## src/rtl/qoa_slice_sequencer.sv

```systemverilog
// QOA mono stream parser: header/LMS sequencing plus double-buffered slice residual issue; slice residuals appear 2 cycles after the slice's last byte.
// byte_valid cannot be stalled: a slice byte arriving while both slice buffers are full is dropped and ovf sticks.
module qoa_slice_sequencer #(
  parameter bit CHECK_MAGIC  = 1'b1,
  parameter int MAX_FSAMPLES = 5120
) (
  input  logic        sys_clk,
  input  logic        sys_rst_n,
  input  logic [7:0]  byte_in,
  input  logic        byte_valid,
  output logic        lms_wr,
  output logic        lms_sel,
  output logic [1:0]  lms_idx,
  output logic [15:0] lms_val,
  output logic        res_valid,
  input  logic        res_ready,
  output logic [2:0]  res_code,
  output logic [3:0]  res_sf,
  output logic        res_last,
  output logic        frame_done,
  output logic [23:0] samplerate,
  output logic [15:0] fsamples,
  output logic        err,
  output logic        ovf
);

  typedef enum logic [2:0] {FILE_HDR, FRAME_HDR, LMS_HIST, LMS_WGT, SLICE, ERR} state_t;

  state_t      state, state_nx;
  logic [2:0]  bcnt;
  logic [47:0] hdr_sr;
  logic [15:0] samples_left;

  logic [63:0] c_buf;
  logic        c_full;
  logic [4:0]  c_cnt;
  logic        c_last;

  logic [59:0] e_res;
  logic [3:0]  e_sf;
  logic        e_full;
  logic [4:0]  e_idx;
  logic [4:0]  e_cnt;
  logic        e_last;

  logic        hs, e_final, e_free, move;
  logic        slice_take, slice_done, last_slice, byte_ok, lms_fire, ovf_hit;
  logic [7:0]  magic_byte;
  logic        magic_bad;
  logic [15:0] hdr_fs;

  always_comb begin
    magic_byte = 8'h71;
    case (bcnt[1:0])
      2'd0: magic_byte = 8'h71;
      2'd1: magic_byte = 8'h6F;
      2'd2: magic_byte = 8'h61;
      2'd3: magic_byte = 8'h66;
      default: magic_byte = 8'h71;
    endcase
  end

  assign hs         = e_full && res_ready;
  assign e_final    = (e_idx == e_cnt - 5'd1);
  // E can take C this edge if empty or if its very last residual is leaving now
  assign e_free     = !e_full || (hs && e_final);
  assign move       = c_full && e_free;
  assign slice_take = byte_valid && (state == SLICE) && (!c_full || move);
  assign slice_done = slice_take && (bcnt == 3'd7);
  assign ovf_hit    = byte_valid && (state == SLICE) && c_full && !move;
  assign last_slice = (samples_left <= 16'd20);
  assign byte_ok    = byte_valid && (state != ERR) && ((state != SLICE) || slice_take);
  assign lms_fire   = byte_valid && ((state == LMS_HIST) || (state == LMS_WGT)) && bcnt[0];
  assign magic_bad  = CHECK_MAGIC && !bcnt[2] && (byte_in != magic_byte);
  assign hdr_fs     = hdr_sr[23:8];

  assign res_valid  = e_full;
  assign res_code   = e_res[59:57];
  assign res_sf     = e_sf;
  assign res_last   = e_full && e_last && e_final;

  always_comb begin
    state_nx = state;
    case (state)
      FILE_HDR: if (byte_valid) begin
        if (magic_bad)              state_nx = ERR;
        else if (bcnt == 3'd7)      state_nx = FRAME_HDR;
      end
      FRAME_HDR: if (byte_valid) begin
        if (bcnt == 3'd0 && byte_in != 8'd1) state_nx = ERR;
        else if (bcnt == 3'd7)
          state_nx = (hdr_fs > 16'(MAX_FSAMPLES)) ? ERR : LMS_HIST;
      end
      LMS_HIST: if (byte_valid && bcnt == 3'd7) state_nx = LMS_WGT;
      LMS_WGT:  if (byte_valid && bcnt == 3'd7)
        state_nx = (fsamples == 16'd0) ? FRAME_HDR : SLICE;
      SLICE:    if (slice_done && last_slice) state_nx = FRAME_HDR;
      ERR:      state_nx = ERR;
      default:  state_nx = ERR;
    endcase
  end

  always_ff @(posedge sys_clk or negedge sys_rst_n) begin
    if (!sys_rst_n) begin
      state <= FILE_HDR;
    end else begin
      state <= state_nx;
    end
  end

  always_ff @(posedge sys_clk or negedge sys_rst_n) begin
    if (!sys_rst_n) begin
      bcnt         <= '0;
      hdr_sr       <= '0;
      samples_left <= '0;
      c_buf        <= '0;
      c_full       <= 1'b0;
      c_cnt        <= '0;
      c_last       <= 1'b0;
      e_res        <= '0;
      e_sf         <= '0;
      e_full       <= 1'b0;
      e_idx        <= '0;
      e_cnt        <= '0;
      e_last       <= 1'b0;
      lms_wr       <= 1'b0;
      lms_sel      <= 1'b0;
      lms_idx      <= '0;
      lms_val      <= '0;
      frame_done   <= 1'b0;
      samplerate   <= '0;
      fsamples     <= '0;
      err          <= 1'b0;
      ovf          <= 1'b0;
    end else begin
      lms_wr     <= lms_fire;
      frame_done <= (hs && res_last) ||
                    ((state == LMS_WGT) && byte_valid && (bcnt == 3'd7) && (fsamples == 16'd0));

      if (byte_ok) begin
        bcnt <= bcnt + 3'd1;
        if (state != SLICE) hdr_sr <= {hdr_sr[39:0], byte_in};
      end

      if (lms_fire) begin
        lms_sel <= (state == LMS_WGT);
        lms_idx <= bcnt[2:1];
        lms_val <= {hdr_sr[7:0], byte_in};
      end

      if ((state == FRAME_HDR) && byte_valid && (bcnt == 3'd7)) begin
        samplerate   <= hdr_sr[47:24];
        fsamples     <= hdr_fs;
        samples_left <= hdr_fs;
      end

      if (slice_take) c_buf <= {c_buf[55:0], byte_in};
      if (slice_done) begin
        c_cnt        <= last_slice ? samples_left[4:0] : 5'd20;
        c_last       <= last_slice;
        samples_left <= last_slice ? 16'd0 : samples_left - 16'd20;
      end
      c_full <= (c_full && !move) || slice_done;

      if (move) begin
        e_full <= 1'b1;
        e_res  <= c_buf[59:0];
        e_sf   <= c_buf[63:60];
        e_idx  <= '0;
        e_cnt  <= c_cnt;
        e_last <= c_last;
      end else if (hs) begin
        if (e_final) begin
          e_full <= 1'b0;
        end else begin
          e_idx <= e_idx + 5'd1;
          e_res <= {e_res[56:0], 3'b000};
        end
      end

      if (ovf_hit) ovf <= 1'b1;

      if (state_nx == ERR) begin
        err    <= 1'b1;
        c_full <= 1'b0;
        e_full <= 1'b0;
      end
    end
  end

endmodule

```

## config.mk

```make
export PLATFORM = ihp-sg13g2
export DESIGN_NAME = qoa_slice_sequencer
export DESIGN_NICKNAME = d
export VERILOG_FILES = /design/src/rtl/qoa_slice_sequencer.sv
export SDC_FILE = /design/constraint.sdc
export NUM_CORES = 1
export LEC_CHECK = 0
export ABC_AREA = 1
export BUFFER_PORTS_ARGS = -buffer_cell sg13g2_buf_2
export CAP_MARGIN = 20
export CORE_ASPECT_RATIO = 0.8
export CORE_MARGIN = 22
export CORE_UTILIZATION = 40
export DETAILED_ROUTE_END_ITERATION = 6
export SETUP_SLACK_MARGIN = 0.2
export SLEW_MARGIN = 20
export SYNTH_ARGS = -nofsm -noshare
export SYNTH_HDL_FRONTEND = slang
export SYNTH_SLANG_ARGS = --single-unit
```

## constraint.sdc

```tcl
create_clock -name sys_clk -period 1.3 [get_ports sys_clk]
set_clock_uncertainty 0.1 [all_clocks]
set_input_delay 0.195 -clock sys_clk [delete_from_list [all_inputs] [get_ports sys_clk]]
set_output_delay 0.195 -clock sys_clk [all_outputs]
set_load 0.03 [all_outputs]
```

Yosys cells after proc, flatten, opt, wreduce, memory -nomap -nowiden --
Index checks and enable logic that the tools add are counted.
Cells by class: bitwise gates (word level) 0, divide/modulo/power cells 0, multiplexer cells 28, magnitude comparators 2, $add $sub $neg 4, equality and inequality tests 15, shift-type cells 0, reduce and logical (&&, ||, !) cells 46, $mul 0
Operators with widths (number):
- two-way mux 60 bit | 3
- two-way mux 16 bit | 3
- two-way mux 3 bit | 11
- case mux 8 bit (4 select lines) | 1
- logical AND 1 bit | 25
- two-way mux 5 bit | 4
- greater-than comparator 16 x 13 -> 1 bit, second input constant | 1
- less-or-equal comparator 16 x 5 -> 1 bit, second input constant | 1
- logical NOT 16 bit | 1
- subtractor 16 x 5 -> 16 bit, second input constant | 1
- case mux 3 bit (5 select lines) | 1
- == test 3 bit, second input constant | 3
- inequality test 8 x 1 -> 1 bit, second input constant | 1
- inequality test 8 bit | 1
- == test 3 x 2 -> 1 bit, second input constant | 2
- logical NOT 3 bit | 2
- logical OR 1 bit | 6
- inequality test 3 bit, second input constant | 2
- AND reduction 2 bit | 3
- nonzero test 3 bit | 2
- adder 5 x 1 -> 5 bit, second input constant | 1
- == test 5 bit | 1
- two-way mux 1 bit | 5
- subtractor 5 x 1 -> 5 bit, second input constant | 1
- 8 further kinds | 13
Word-level totals: memories 0, word-level logic and storage cells 118, input port bits 12, output and inout bits 72, ROM bits 0, latch bits 0, flip-flop bits (word level) 280, RAM bits 0

Depth between registers and ports, before layout --
Gate-level depths: netlist of the first run.
depth after elaboration 14, depth in mapped cells 16, gate-level depth less buffers 14

Worst setup path after synthesis of the first run --
No wires, ideal clock.
path kind reg2reg, from register e_cnt[1], to register samples_left[10], required time 1.079 ns, period minus slack after synthesis 1.460 ns, cell stages (with the launch flop) 16, path buffers 4, setup time 0.121 ns, setup slack -0.160 ns, arrival 1.240 ns, path through dfrbpq_1 -> buf_8 -> nor2_2 -> nand2_2 -> nor2_1 -> nor2b_1 -> nor2_1 -> nor2_2 -> nand3_1 -> nand3_1 -> nand3_1 -> buf_4 -> buf_8 -> buf_4 -> o21ai_1 -> a21oi_2
On the way: word-level cells in the longest chain between the ends 9, elaborated cells between the ends (all ways) 10, classes of those cells add/sub: 1; eq/ne: 1; mux: 1; reduce/logical: 7
Ends and longest elaborated chain:
- from (decl) | RTL line 43 | logic [4:0] e_cnt;
- from (signal assigned) | RTL line 170 | e_cnt <= c_cnt;
- subtractor 5 x 1 -> 5 bit * | RTL line 64 | assign e_final = (e_idx == e_cnt - 5'd1);
- == test 5 bit * | RTL line 64
- logical AND 1 bit * | RTL line 66 | assign e_free = !e_full || (hs && e_final);
- logical OR 1 bit * | RTL line 66
- logical AND 1 bit * | RTL line 67 | assign move = c_full && e_free;
- logical OR 1 bit * | RTL line 68 | assign slice_take = byte_valid && (state == SLICE) && (!c_full || move);
- logical AND 1 bit * | RTL line 68
- logical AND 1 bit * | RTL line 69 | assign slice_done = slice_take && (bcnt == 3'd7);
- two-way mux 16 bit or nonzero test 2 bit (tied branches)
- to (signal assigned) | RTL line 154 | samples_left <= hdr_fs;
- to (signal assigned) | RTL line 161 | samples_left <= last_slice ? 16'd0 : samples_left - 16'd20;
- to (decl) | RTL line 32 | logic [15:0] samples_left;
Mark *: on every way between the ends. The rest lies on a longest branch, timed or not. A chain may end at the register's enable or synchronous reset.

Final worst setup path of the first run --
from register e_cnt[1], to register samples_left[6]
The elaborated chain is that of the path after synthesis.

==> flow_summary.yaml, run 1 <==
outcome:
  status: "finished, violations left"
  failed_checks: "negative setup slack"
cells_and_area:
  layout_common_cells: "dfrbpq_1 (273), buf_1 (182), o21ai_1 (173), inv_1 (141), buf_2 (127)"
  seqCellArea_um2: 13700
  multi_input_area_um2: 6970
  drive_above_1_share_pct: 28.9
  nFillCells: 2636
  final_cell_area_um2: 30100
  fin_util_pct: 56.7
  antennaDiodeCount: 0
  nets: 1573
  area_growth_pct: 38.8
  layout_commonest_cell: "dfrbpq_1"
critical_path:
  crit_chain: "nor2_2 > nand2_2 > nand3_1 > nand2_2 > nor2b_2 > buf_1 > nand3_1 > nand3_1 > nand3_1 > buf_1 > nor2_2 > buf_2 > o21ai_1 > a21oi_2"
  worstSetupEndpointType: "flip-flop"
  crit_type: "reg -> reg"
  crit_slowest_cell: "dfrbpq_2"
  max_stage_delay_ps: 210
  crit_arrival_ps: 1730
  reg2regPathDepth: 14
  crit_family: "simple AND/OR/NAND/NOR gates"
  crit_required_ps: 1380
  critPathMaxFanout: 5
  reg2reg_slack_ps: -350
  cpMostUsedCell: "nand3_1"
  cp_num_buf_inv: 3
  critPathLaunchType: "flip-flop"
  r2r-end: "samples_left[6]$_DFFE_PN0P_"
  rr_startpoint: "e_cnt[1]$_DFFE_PN0P_"
synth:
  synthesis.area_um2: 21700
  synthSimpleGateAreaFrac_pct: 10.6
  synth_comb_area_leader: "compound AO/OA/AOI/OAI gates"
  synth_xor_area_share_pct: 0.602
  synth-seq-cells: 280
  syn_inst: 1157
  synth-compound-area-share_pct: 13.1
  ys_warn_count: 1
  syn_nets: 1169
  synth_mux_area_share_pct: 5.44
  yosysUniqueCellTypes: 27
  ys_seq_area_share_pct: 63.2
  avgSynthCellArea_um2: 18.8
pwr:
  sequentialPowerShare_pct: 59.3
  clkPwrFrac_pct: 39.0
  p_leak_nw: 1730
  ir_worst_vdd_mv: 12.0
  p_per_area_nw_per_um2: 640
  p_int_mw: 16.5
  combPwrFrac_pct: 1.7
  swShare_pct: 14.5
  net-switching-power_mw: 2.79
placed_design:
  portBuffers: 83
  hpwl_mm: 30.7
  dpl_cell_area_um2: 24900
  place_congestion: 0.514
clocking:
  clk_pin_slew_ps: 30
  numCtsBuffers: 44
  cts.sinks: 280
  htree_levels: 3
  clk_latency_ps: 310
  cts_root_buf: "buf_8"
  cts_tree: "built"
  cts.path.max_buffers: 3
drt:
  drtIter0Drc: 387
  route.detailed.drc: 0
  antenna_left: 0
  metal2_length_mm: 22.6
  routed-wl-metal3_mm: 20.2
  wl_metal4_um: 632
  first_pass_iters: 4
  vias: 9329
  drt_wl_total_mm: 43.5
  avgViaCountPerCell: 5.96
  wl_per_cell_um: 27.8
sta:
  fin_crit_sh_pct: 127
  timing.hold.ws_ps: 75.1
  setup_violations: 206
  fanout_violations: 0
  rsz0062_at_grt: "yes"
  setup_slack_ps: -348
  fmax_mhz: 607
  slew_headroom_pct: 89.9
  slew_violations: 0
  worstMarginPinSlew_ps: 252
  finalCriticalPeriod_ps: 1650
  hold_viol_final: 0
  tns_ps: -48410
floorplan:
  die_w_um: 304
  die_h_um: 252
  num_rows: 54
  io_pins: 84
  taps: 0
  core_area_um2: 53100
  initial_core_util_pct: 40.9
  die_area_um2: 76800
grt:
  grt_pass1_vias: 9801
  grt_max_degree: 9
  antenna_found_initial: 0
  global_route.overflow_total: 0
  grt_usage_pct: 7.06
  grt_pass1_wl_mm: 65.4
job:
  cap_viol_max_count: 0
min_path:
  min_path_type: "in -> async"
flip-flops by register name, summed over array words and instances (netlist names), 2 cells and up:
register      cells
e_idx             5
hdr_sr           48
res_sf            4
e_res            60
samplerate       24
lms_idx           2
lms_val          16
samples_left     16
bcnt              3
c_cnt             5
e_cnt             5
c_buf            64
fsamples         16
state             3
layout make-up:
class	instances	share of cell area [%]
flip-flops and latches	280	45.6
multi-input cells	658	23.2
clock buffers	49	6.73
repair buffers	427	21.6
inverters	150	2.97
synth_stat cells:
library cell,instances,area (um^2)
a21oi_1,52,472
o21ai_1,173,1570
nand2b_1,6,54.4
dfrbpq_1,280,13700
a21oi_2,6,87.1
nor2b_1,8,72.6
nand2_2,7,76.2
a21o_1,3,38.1
nor2_1,71,515
a22oi_1,62,673
mux2_1,65,1180
buf_1,30,218
inv_2,4,29.0
nand4_1,8,87.1
buf_2,21,191
buf_8,4,94.3
nor2b_2,1,12.7
nand3_1,15,136
buf_4,14,203
nor2_2,4,43.5
xor2_1,2,29.0
nor4_1,6,65.3
nand2_1,136,987
inv_1,146,795
nand3b_1,3,38.1
xnor2_1,7,102
nor3_1,23,209
through the flow:
step           setup WS (ps)  total power, mW  cells
2_1_floorplan           -139             11.6   1157
3_3_place_gp            -276             11.8   1458
3_5_place_dp            -331             11.8   1459
4_1_cts                 -353             19.3   1543
5_1_grt                 -508             19.7   1564
6_report                -348             19.3   1564
routing by layer:
metal | global-route usage (%) | vias to the layer above | share of wire [%]
Metal3 | 12.1 | 117 | 47
Metal4 | 0 | 2 | 1.5
Metal2 | 16.5 | 4302 | 52
Metal5 | 0 | - | 0.053
Metal1 | - | 4908 | -
power by group through the flow:
stage / registers [mW] / logic (mW) / clock network (mW)
2_1_floorplan: 11.5 / 0.0420 / 0
3_3_place_gp: 11.5 / 0.315 / 0
3_5_place_dp: 11.5 / 0.321 / 0
4_1_cts: 11.4 / 0.324 / 7.57
5_1_grt: 11.4 / 0.362 / 7.89
6_report: 11.4 / 0.331 / 7.51
logic make-up after synthesis:
group | count (synthesis)
AOI/OAI and AO/OA | 296
xor gates and xnor gates | 9
DFF | 280
and+or+nand+nor | 288
buffers and inverters | 219
muxes | 65
worst max-delay path by stage:
stage	from	to	slack [ps]	cells past startpoint
2_1_floorplan	e_cnt[1]$_DFFE_PN0P_	samples_left[10]$_DFFE_PN0P_	-140	15
3_3_place_gp	e_cnt[1]$_DFFE_PN0P_	samples_left[6]$_DFFE_PN0P_	-280	14
3_5_place_dp	e_cnt[1]$_DFFE_PN0P_	e_res[5]$_DFFE_PN0P_	-330	14
4_1_cts	e_cnt[1]$_DFFE_PN0P_	res_last	-350	10
5_1_grt	e_cnt[0]$_DFFE_PN0P_	samples_left[6]$_DFFE_PN0P_	-510	14
6_report	e_cnt[1]$_DFFE_PN0P_	samples_left[6]$_DFFE_PN0P_	-350	14
repair_timing:
| action | 4_1_cts | 5_1_grt |
|---|---|---|
| cloned | 0 | 0 |
| hold endpoints to repair | 0 | 0 |
| resized for setup | 182 | 94 |
| endpoints found under the setup margin | 232 | 252 |
| hold buffers | 0 | 0 |
| pin swaps | 22 | 18 |
| setup buffers | 35 | 21 |
(Power assumes the default switching activity.)
==> run 2, diff against run 1 <==
--- a/config.mk
+++ b/config.mk
@@ -5,7 +5,7 @@
 export SDC_FILE = /design/constraint.sdc
 export NUM_CORES = 1
 export LEC_CHECK = 0
-export ABC_AREA = 1
+export ABC_AREA = 0
 export BUFFER_PORTS_ARGS = -buffer_cell sg13g2_buf_2
 export CAP_MARGIN = 20
 export CORE_ASPECT_RATIO = 0.8
==> run 2 against run 1 <==
Compared with the run above: the run still ends with negative setup slack unresolved; clock-buffer cell count is the same; synthesized cell count is 16% lower; die area is 0.19% higher; critical path depth down 3; sequential power hardly changed; final area shrank 2.9%; critical endpoint is now e_res[36]$_DFFE_PN0P_.
==> flow_summary.yaml, run 2 <==
grt:
  grt_pass1_wl_mm: 64.4
  global_route.overflow_total: 0
  grt_usage_pct: 6.96
  grt_pass1_vias: 9354
  antenna_found_initial: 0
  grt_max_degree: 9
sta:
  hold_viol_final: 0
  fmax_mhz: 572
  fanout_violations: 0
  finalCriticalPeriod_ps: 1750
  rsz0062_at_grt: "yes"
  setup_violations: 172
  tns_ps: -63960
  slew_headroom_pct: 90.9
  worstMarginPinSlew_ps: 229
  setup_slack_ps: -449
  slew_violations: 0
  fin_crit_sh_pct: 135
synth:
  yosysTopAreaCell: "dfrbpq_1"
  synthMostInstantiatedCell: "dfrbpq_1"
  synth_common_cells: "dfrbpq_1 (280), mux2_1 (176), o21ai_1 (102), inv_1 (86), a22oi_1 (74)"
  synth-seq-cells: 280
  syn_nets: 983
  yosysUniqueCellTypes: 35
  yosysTopAreaCellShare_pct: 63.1
  ys_seq_area_share_pct: 63.1
  synth_area_leaders: "dfrbpq_1 (63%), mux2_1 (15%), o21ai_1 (4.3%)"
  avgSynthCellArea_um2: 22.4
  ys_warn_count: 1
  syn_inst: 971
  synthesis.area_um2: 21700
  synth_ff_type: "dfrbpq_1"
cells_and_area:
  regMostFlops: "c_buf"
  fin_util_pct: 55.1
  antennaDiodeCount: 0
  area_growth_pct: 34.5
  nets: 1392
  layout_common_cells: "dfrbpq_1 (267), buf_1 (191), mux2_1 (176), buf_2 (129), o21ai_1 (102)"
  layout_commonest_cell: "dfrbpq_1"
  largest_register_ff_count: 64
  largestRegisters: "c_buf (64), e_res (60), hdr_sr (48)"
  drive_above_1_share_pct: 26.1
clocking:
  clk_latency_ps: 300
  clk_pin_slew_ps: 30
  htree_levels: 3
  numCtsBuffers: 44
  cts_root_buf: "buf_8"
  cts.sinks: 280
  cts.path.max_buffers: 3
  cts_tree: "built"
outcome:
  status: "finished, violations left"
  failed_checks: "negative setup slack"
critical_path:
  worstSetupEndpointType: "flip-flop"
  critPathLaunchType: "flip-flop"
  critPathMaxFanout: 8
  crit_required_ps: 1360
  crit_type: "reg -> reg"
  crit_arrival_ps: 1810
floorplan:
  die_w_um: 305
  initial_core_util_pct: 40.9
  taps: 0
  die_h_um: 253
  die_area_um2: 76900
  io_pins: 84
  core_area_um2: 53100
  num_rows: 54
job:
  cap_viol_max_count: 0
drt:
  wl_per_cell_um: 30.5
  drt_wl_total_mm: 42.1
  drtIter0Drc: 321
  vias: 8564
  route.detailed.drc: 0
  antenna_left: 0
  avgViaCountPerCell: 6.19
  first_pass_iters: 4
placed_design:
  place_congestion: 0.476
  hpwl_mm: 30.1
  pre_cts_ws_ps: -398
  portBuffers: 83
pwr:
  ir_worst_vdd_mv: 6.50
  p_leak_nw: 1780
  p_per_area_nw_per_um2: 660
min_path:
  min_path_type: "in -> async"
run 2: changes by cell type in the layout (fill, tap and decap cells not counted), moves of 13 or more:
cell / delta
a21oi_1: -13
a21oi_2: -32
buf_16: -21
buf_8: +19
inv_1: -57
mux2_1: +111
nand2_1: -82
nand2_2: -30
nor2_2: -47
nor3_1: -13
o21ai_1: -71
run 2: repair_timing:
| item | in CTS | in global routing |
|---|---|---|
| hold endpoints to repair | 1 | 0 |
| endpoints found under the setup margin | 268 | 274 |
| resized for setup | 124 | 66 |
| pin swaps | 45 | 55 |
| hold buffers | 1 | 0 |
| setup buffers | 38 | 20 |
run 2: per-layer routing:
metal	wire [um]	GRT usage, %
Metal5	0	0
Metal4	633	0.0166
Metal3	19200	11.9
Metal2	22300	16.3
run 2: cells by family after synthesis:
logic type / share of synthesized area (%)
mux: 14.7
xor+xnor: 0.601
simple gates: 6.05
buf+inv: 6.23
flops: 63.1
compound gates: 9.33
run 2: power by group:
group / internal, mW / switching, mW
Sequential: 11.6 / 0
Clock: 4.96 / 2.52
Combinational: 0.0820 / 0.154
run 2: area by class of cell:
class,instances,area (um^2)
Fill cell,2663,23900
Sequential cell,280,13700
Multi-Input combinational cell,531,6900
Timing Repair Buffer,437,6090
Clock buffer,49,2030
Inverter,86,494
run 2: critical path, cell delays in order, from the launching register on:
cell and delay [ps]:
dfrbpq_1 220, nand2b_1 110, o21ai_1 70, a221oi_1 230
buf_2 150, o21ai_1 120, buf_1 110, nor2_2 130
buf_8 140, buf_16 90, a22oi_1 80, o21ai_1 70
run 2: final timing paths:
check | cells past startpoint | start | end | slack (ps)
max in group asynchronous | 3 | sys_rst_n | c_buf[10]$_DFFE_PN0P_ | 600
min | 1 | sys_rst_n | lms_val[14]$_DFFE_PN0P_ | 60
max reg2reg | 11 | e_idx[1]$_DFFE_PN0P_ | e_res[36]$_DFFE_PN0P_ | -450
min in group sys_clk | 3 | byte_in[0] | hdr_sr[0]$_DFFE_PN0P_ | 80
max | 11 | e_idx[1]$_DFFE_PN0P_ | e_res[36]$_DFFE_PN0P_ | -450
min reg2reg | 2 | c_last$_DFFE_PN0P_ | c_last$_DFFE_PN0P_ | 190
run 2: through the flow:
step                hold WS, ps  power, mW  instance area, um^2  std cells
detailed placement          182       11.9                25000       1275
CTS                        35.2       19.3                28500       1363
global placement            182       11.9                25000       1275
global route               17.8       19.6                29200       1383
floorplan                   162       11.7                22300        971
finish                     55.8       19.3                29200       1383
==> run 3, diff against run 2 <==
--- a/config.mk
+++ b/config.mk
@@ -6,12 +6,11 @@
 export NUM_CORES = 1
 export LEC_CHECK = 0
 export ABC_AREA = 0
-export BUFFER_PORTS_ARGS = -buffer_cell sg13g2_buf_2
 export CAP_MARGIN = 20
 export CORE_ASPECT_RATIO = 0.8
-export CORE_MARGIN = 22
 export CORE_UTILIZATION = 40
 export DETAILED_ROUTE_END_ITERATION = 6
+export DONT_BUFFER_PORTS = 1
 export SETUP_SLACK_MARGIN = 0.2
 export SLEW_MARGIN = 20
 export SYNTH_ARGS = -nofsm -noshare
==> run 3 against run 2 <==
Compared with the run above: die area is 6.4% lower; flip-flop and latch count unchanged; clock-buffer cell count unchanged; sequential share of layout area increased by 2.2 points; hold slack got worse by 130 ps; worst setup slack improved by 60 ps; the flow finishes with violations (negative hold slack, negative setup slack); global-route usage about the same; register-to-register slack better by 60 ps; clock power about the same.
==> flow_summary.yaml, run 3 (synthesis gave the netlist of run 2 again) <==
drt:
  wl_per_cell_um: 31.9
  vias: 7994
  drt_wl_total_mm: 39.4
  avgViaCountPerCell: 6.49
  antenna_left: 0
  route.detailed.drc: 0
  drtIter0Drc: 367
  metal2_length_mm: 20.9
  highest_layer: "Metal5"
  first_pass_iters: 4
  routed-wl-metal3_mm: 17.9
  wl_metal4_um: 466
outcome:
  failed_checks: "negative hold slack, negative setup slack"
  status: "finished, violations left"
cells_and_area:
  nets: 1241
  largest_register_ff_count: 64
  layout_common_cells: "dfrbpq_1 (264), mux2_1 (176), buf_1 (134), o21ai_1 (102), inv_1 (84)"
  nFillCells: 2636
  largestRegisters: "c_buf (64), e_res (60), hdr_sr (48)"
  final_cell_area_um2: 28000
  antennaDiodeCount: 0
  area_growth_pct: 28.6
  drive_above_1_share_pct: 21.3
  layout_commonest_cell: "dfrbpq_1"
  regMostFlops: "c_buf"
floorplan:
  io_pins: 84
  initial_core_util_pct: 40.9
  taps: 0
  core_area_um2: 53100
  die_h_um: 244
  die_w_um: 296
  die_area_um2: 72000
  num_rows: 54
grt:
  grt_max_degree: 281
  grt_pass1_vias: 8584
  antenna_found_initial: 0
  grt_pass1_wl_mm: 60.0
  grt_usage_pct: 6.99
  global_route.overflow_total: 0
clocking:
  clk_pin_slew_ps: 30
  cts.path.max_buffers: 3
  clk_latency_ps: 310
  htree_levels: 3
  cts.sinks: 280
  cts_root_buf: "buf_8"
  numCtsBuffers: 44
  cts_tree: "built"
sta:
  fanout_violations: 0
  fmax_mhz: 592
  fin_crit_sh_pct: 130
  slew_violations: 0
  hold_viol_final: 48
  worstMarginPinSlew_ps: 310
  rsz0062_at_grt: "yes"
  slew_headroom_pct: 87.7
  timing.hold.ws_ps: -76.7
  finalCriticalPeriod_ps: 1690
  setup_violations: 171
  setup_slack_ps: -389
min_path:
  min_path_type: "in -> async"
pwr:
  p_per_area_nw_per_um2: 683
  ir_worst_vdd_mv: 13.6
  p_leak_nw: 1860
critical_path:
  crit_arrival_ps: 1770
  critPathLaunchType: "flip-flop"
  crit_required_ps: 1380
  worstSetupEndpointType: "flip-flop"
  r2r-end: "e_idx[2]$_DFFE_PN0P_"
  reg2regPathDepth: 14
  rr_startpoint: "e_cnt[4]$_DFFE_PN0P_"
  critPathMaxFanout: 4
  crit_type: "reg -> reg"
  reg2reg_slack_ps: -390
job:
  cap_viol_max_count: 0
placed_design:
  hpwl_mm: 25.7
  portBuffers: 0
  dpl_cell_area_um2: 23200
  place_congestion: 0.476
==> run 3: per-layer routing <==
metal   up-vias  global-route usage, %
Metal1     4156                      -
Metal5        -                      0
Metal4        2                      0
Metal2     3737                   16.8
Metal3       99                   11.7
==> run 3: how the worst max path moves through the flow <==
stage                               startpoint                      endpoint  slack (ps)  cells after the start
final                     e_cnt[4]$_DFFE_PN0P_          e_idx[2]$_DFFE_PN0P_        -390                     14
after global routing      e_cnt[2]$_DFFE_PN0P_          e_idx[2]$_DFFE_PN0P_        -500                     15
after CTS                 e_cnt[2]$_DFFE_PN0P_   samples_left[6]$_DFFE_PN0P_        -350                     11
after detailed placement  e_cnt[0]$_DFFE_PN0P_         e_res[14]$_DFFE_PN0P_        -520                     10
after global placement    e_idx[4]$_DFFE_PN0P_          e_res[4]$_DFFE_PN0P_        -320                      9
after floorplan           e_idx[2]$_DFFE_PN0P_  samples_left[12]$_DFFE_PN0P_        -220                     11
==> run 3: layout make-up <==
cell class	instances	area, um^2	area share (%)
clock buffers	49	2030	7.25
inverters	86	475	1.70
multi-input cells	531	6910	24.7
flip-flops and latches	280	13700	49.1
repair buffers	286	4820	17.2
==> run 3: per-stage QoR <==
stage	power, mW	setup WS [ps]	util, %	TNS (ps)	std cells
floorplan	11.7	-221	-	-28550	971
global placement	11.7	-323	43.7	-43330	1103
detailed placement	11.7	-524	43.7	-54530	1105
CTS	19.2	-352	51.0	-48530	1198
global route	19.5	-505	52.7	-70050	1232
finish	19.1	-389	52.7	-51670	1232
==> run 3: what timing repair did <==
item                                   in CTS  in global routing
setup endpoints to repair                 279                267
hold buffers                                9                  1
setup buffers                              35                 33
pin swaps                                  44                 32
resized for setup                         157                 72
cloned                                      0                  0
endpoints found under the hold margin      27                  1
==> run 3: where the power goes <==
group / total (mW) / internal (mW) / switching, mW
combinational: 0.0357 / 0.0199 / 0.0156
sequential: 11.6 / 11.6 / 0
clock: 7.51 / 4.96 / 2.55
total: 19.1 / 16.5 / 2.57
==> run 3: critical path, cell delays in order (launching register included) <==
cell      delay [ps]
dfrbpq_1         180
xor2_1           120
nor4_1           200
a21oi_2           60
buf_2            100
o21ai_1          160
buf_1            110
buf_1             70
buf_2             70
buf_2             60
buf_2             70
buf_2             70
buf_2             60
nand3_1           80
nand3_1           40
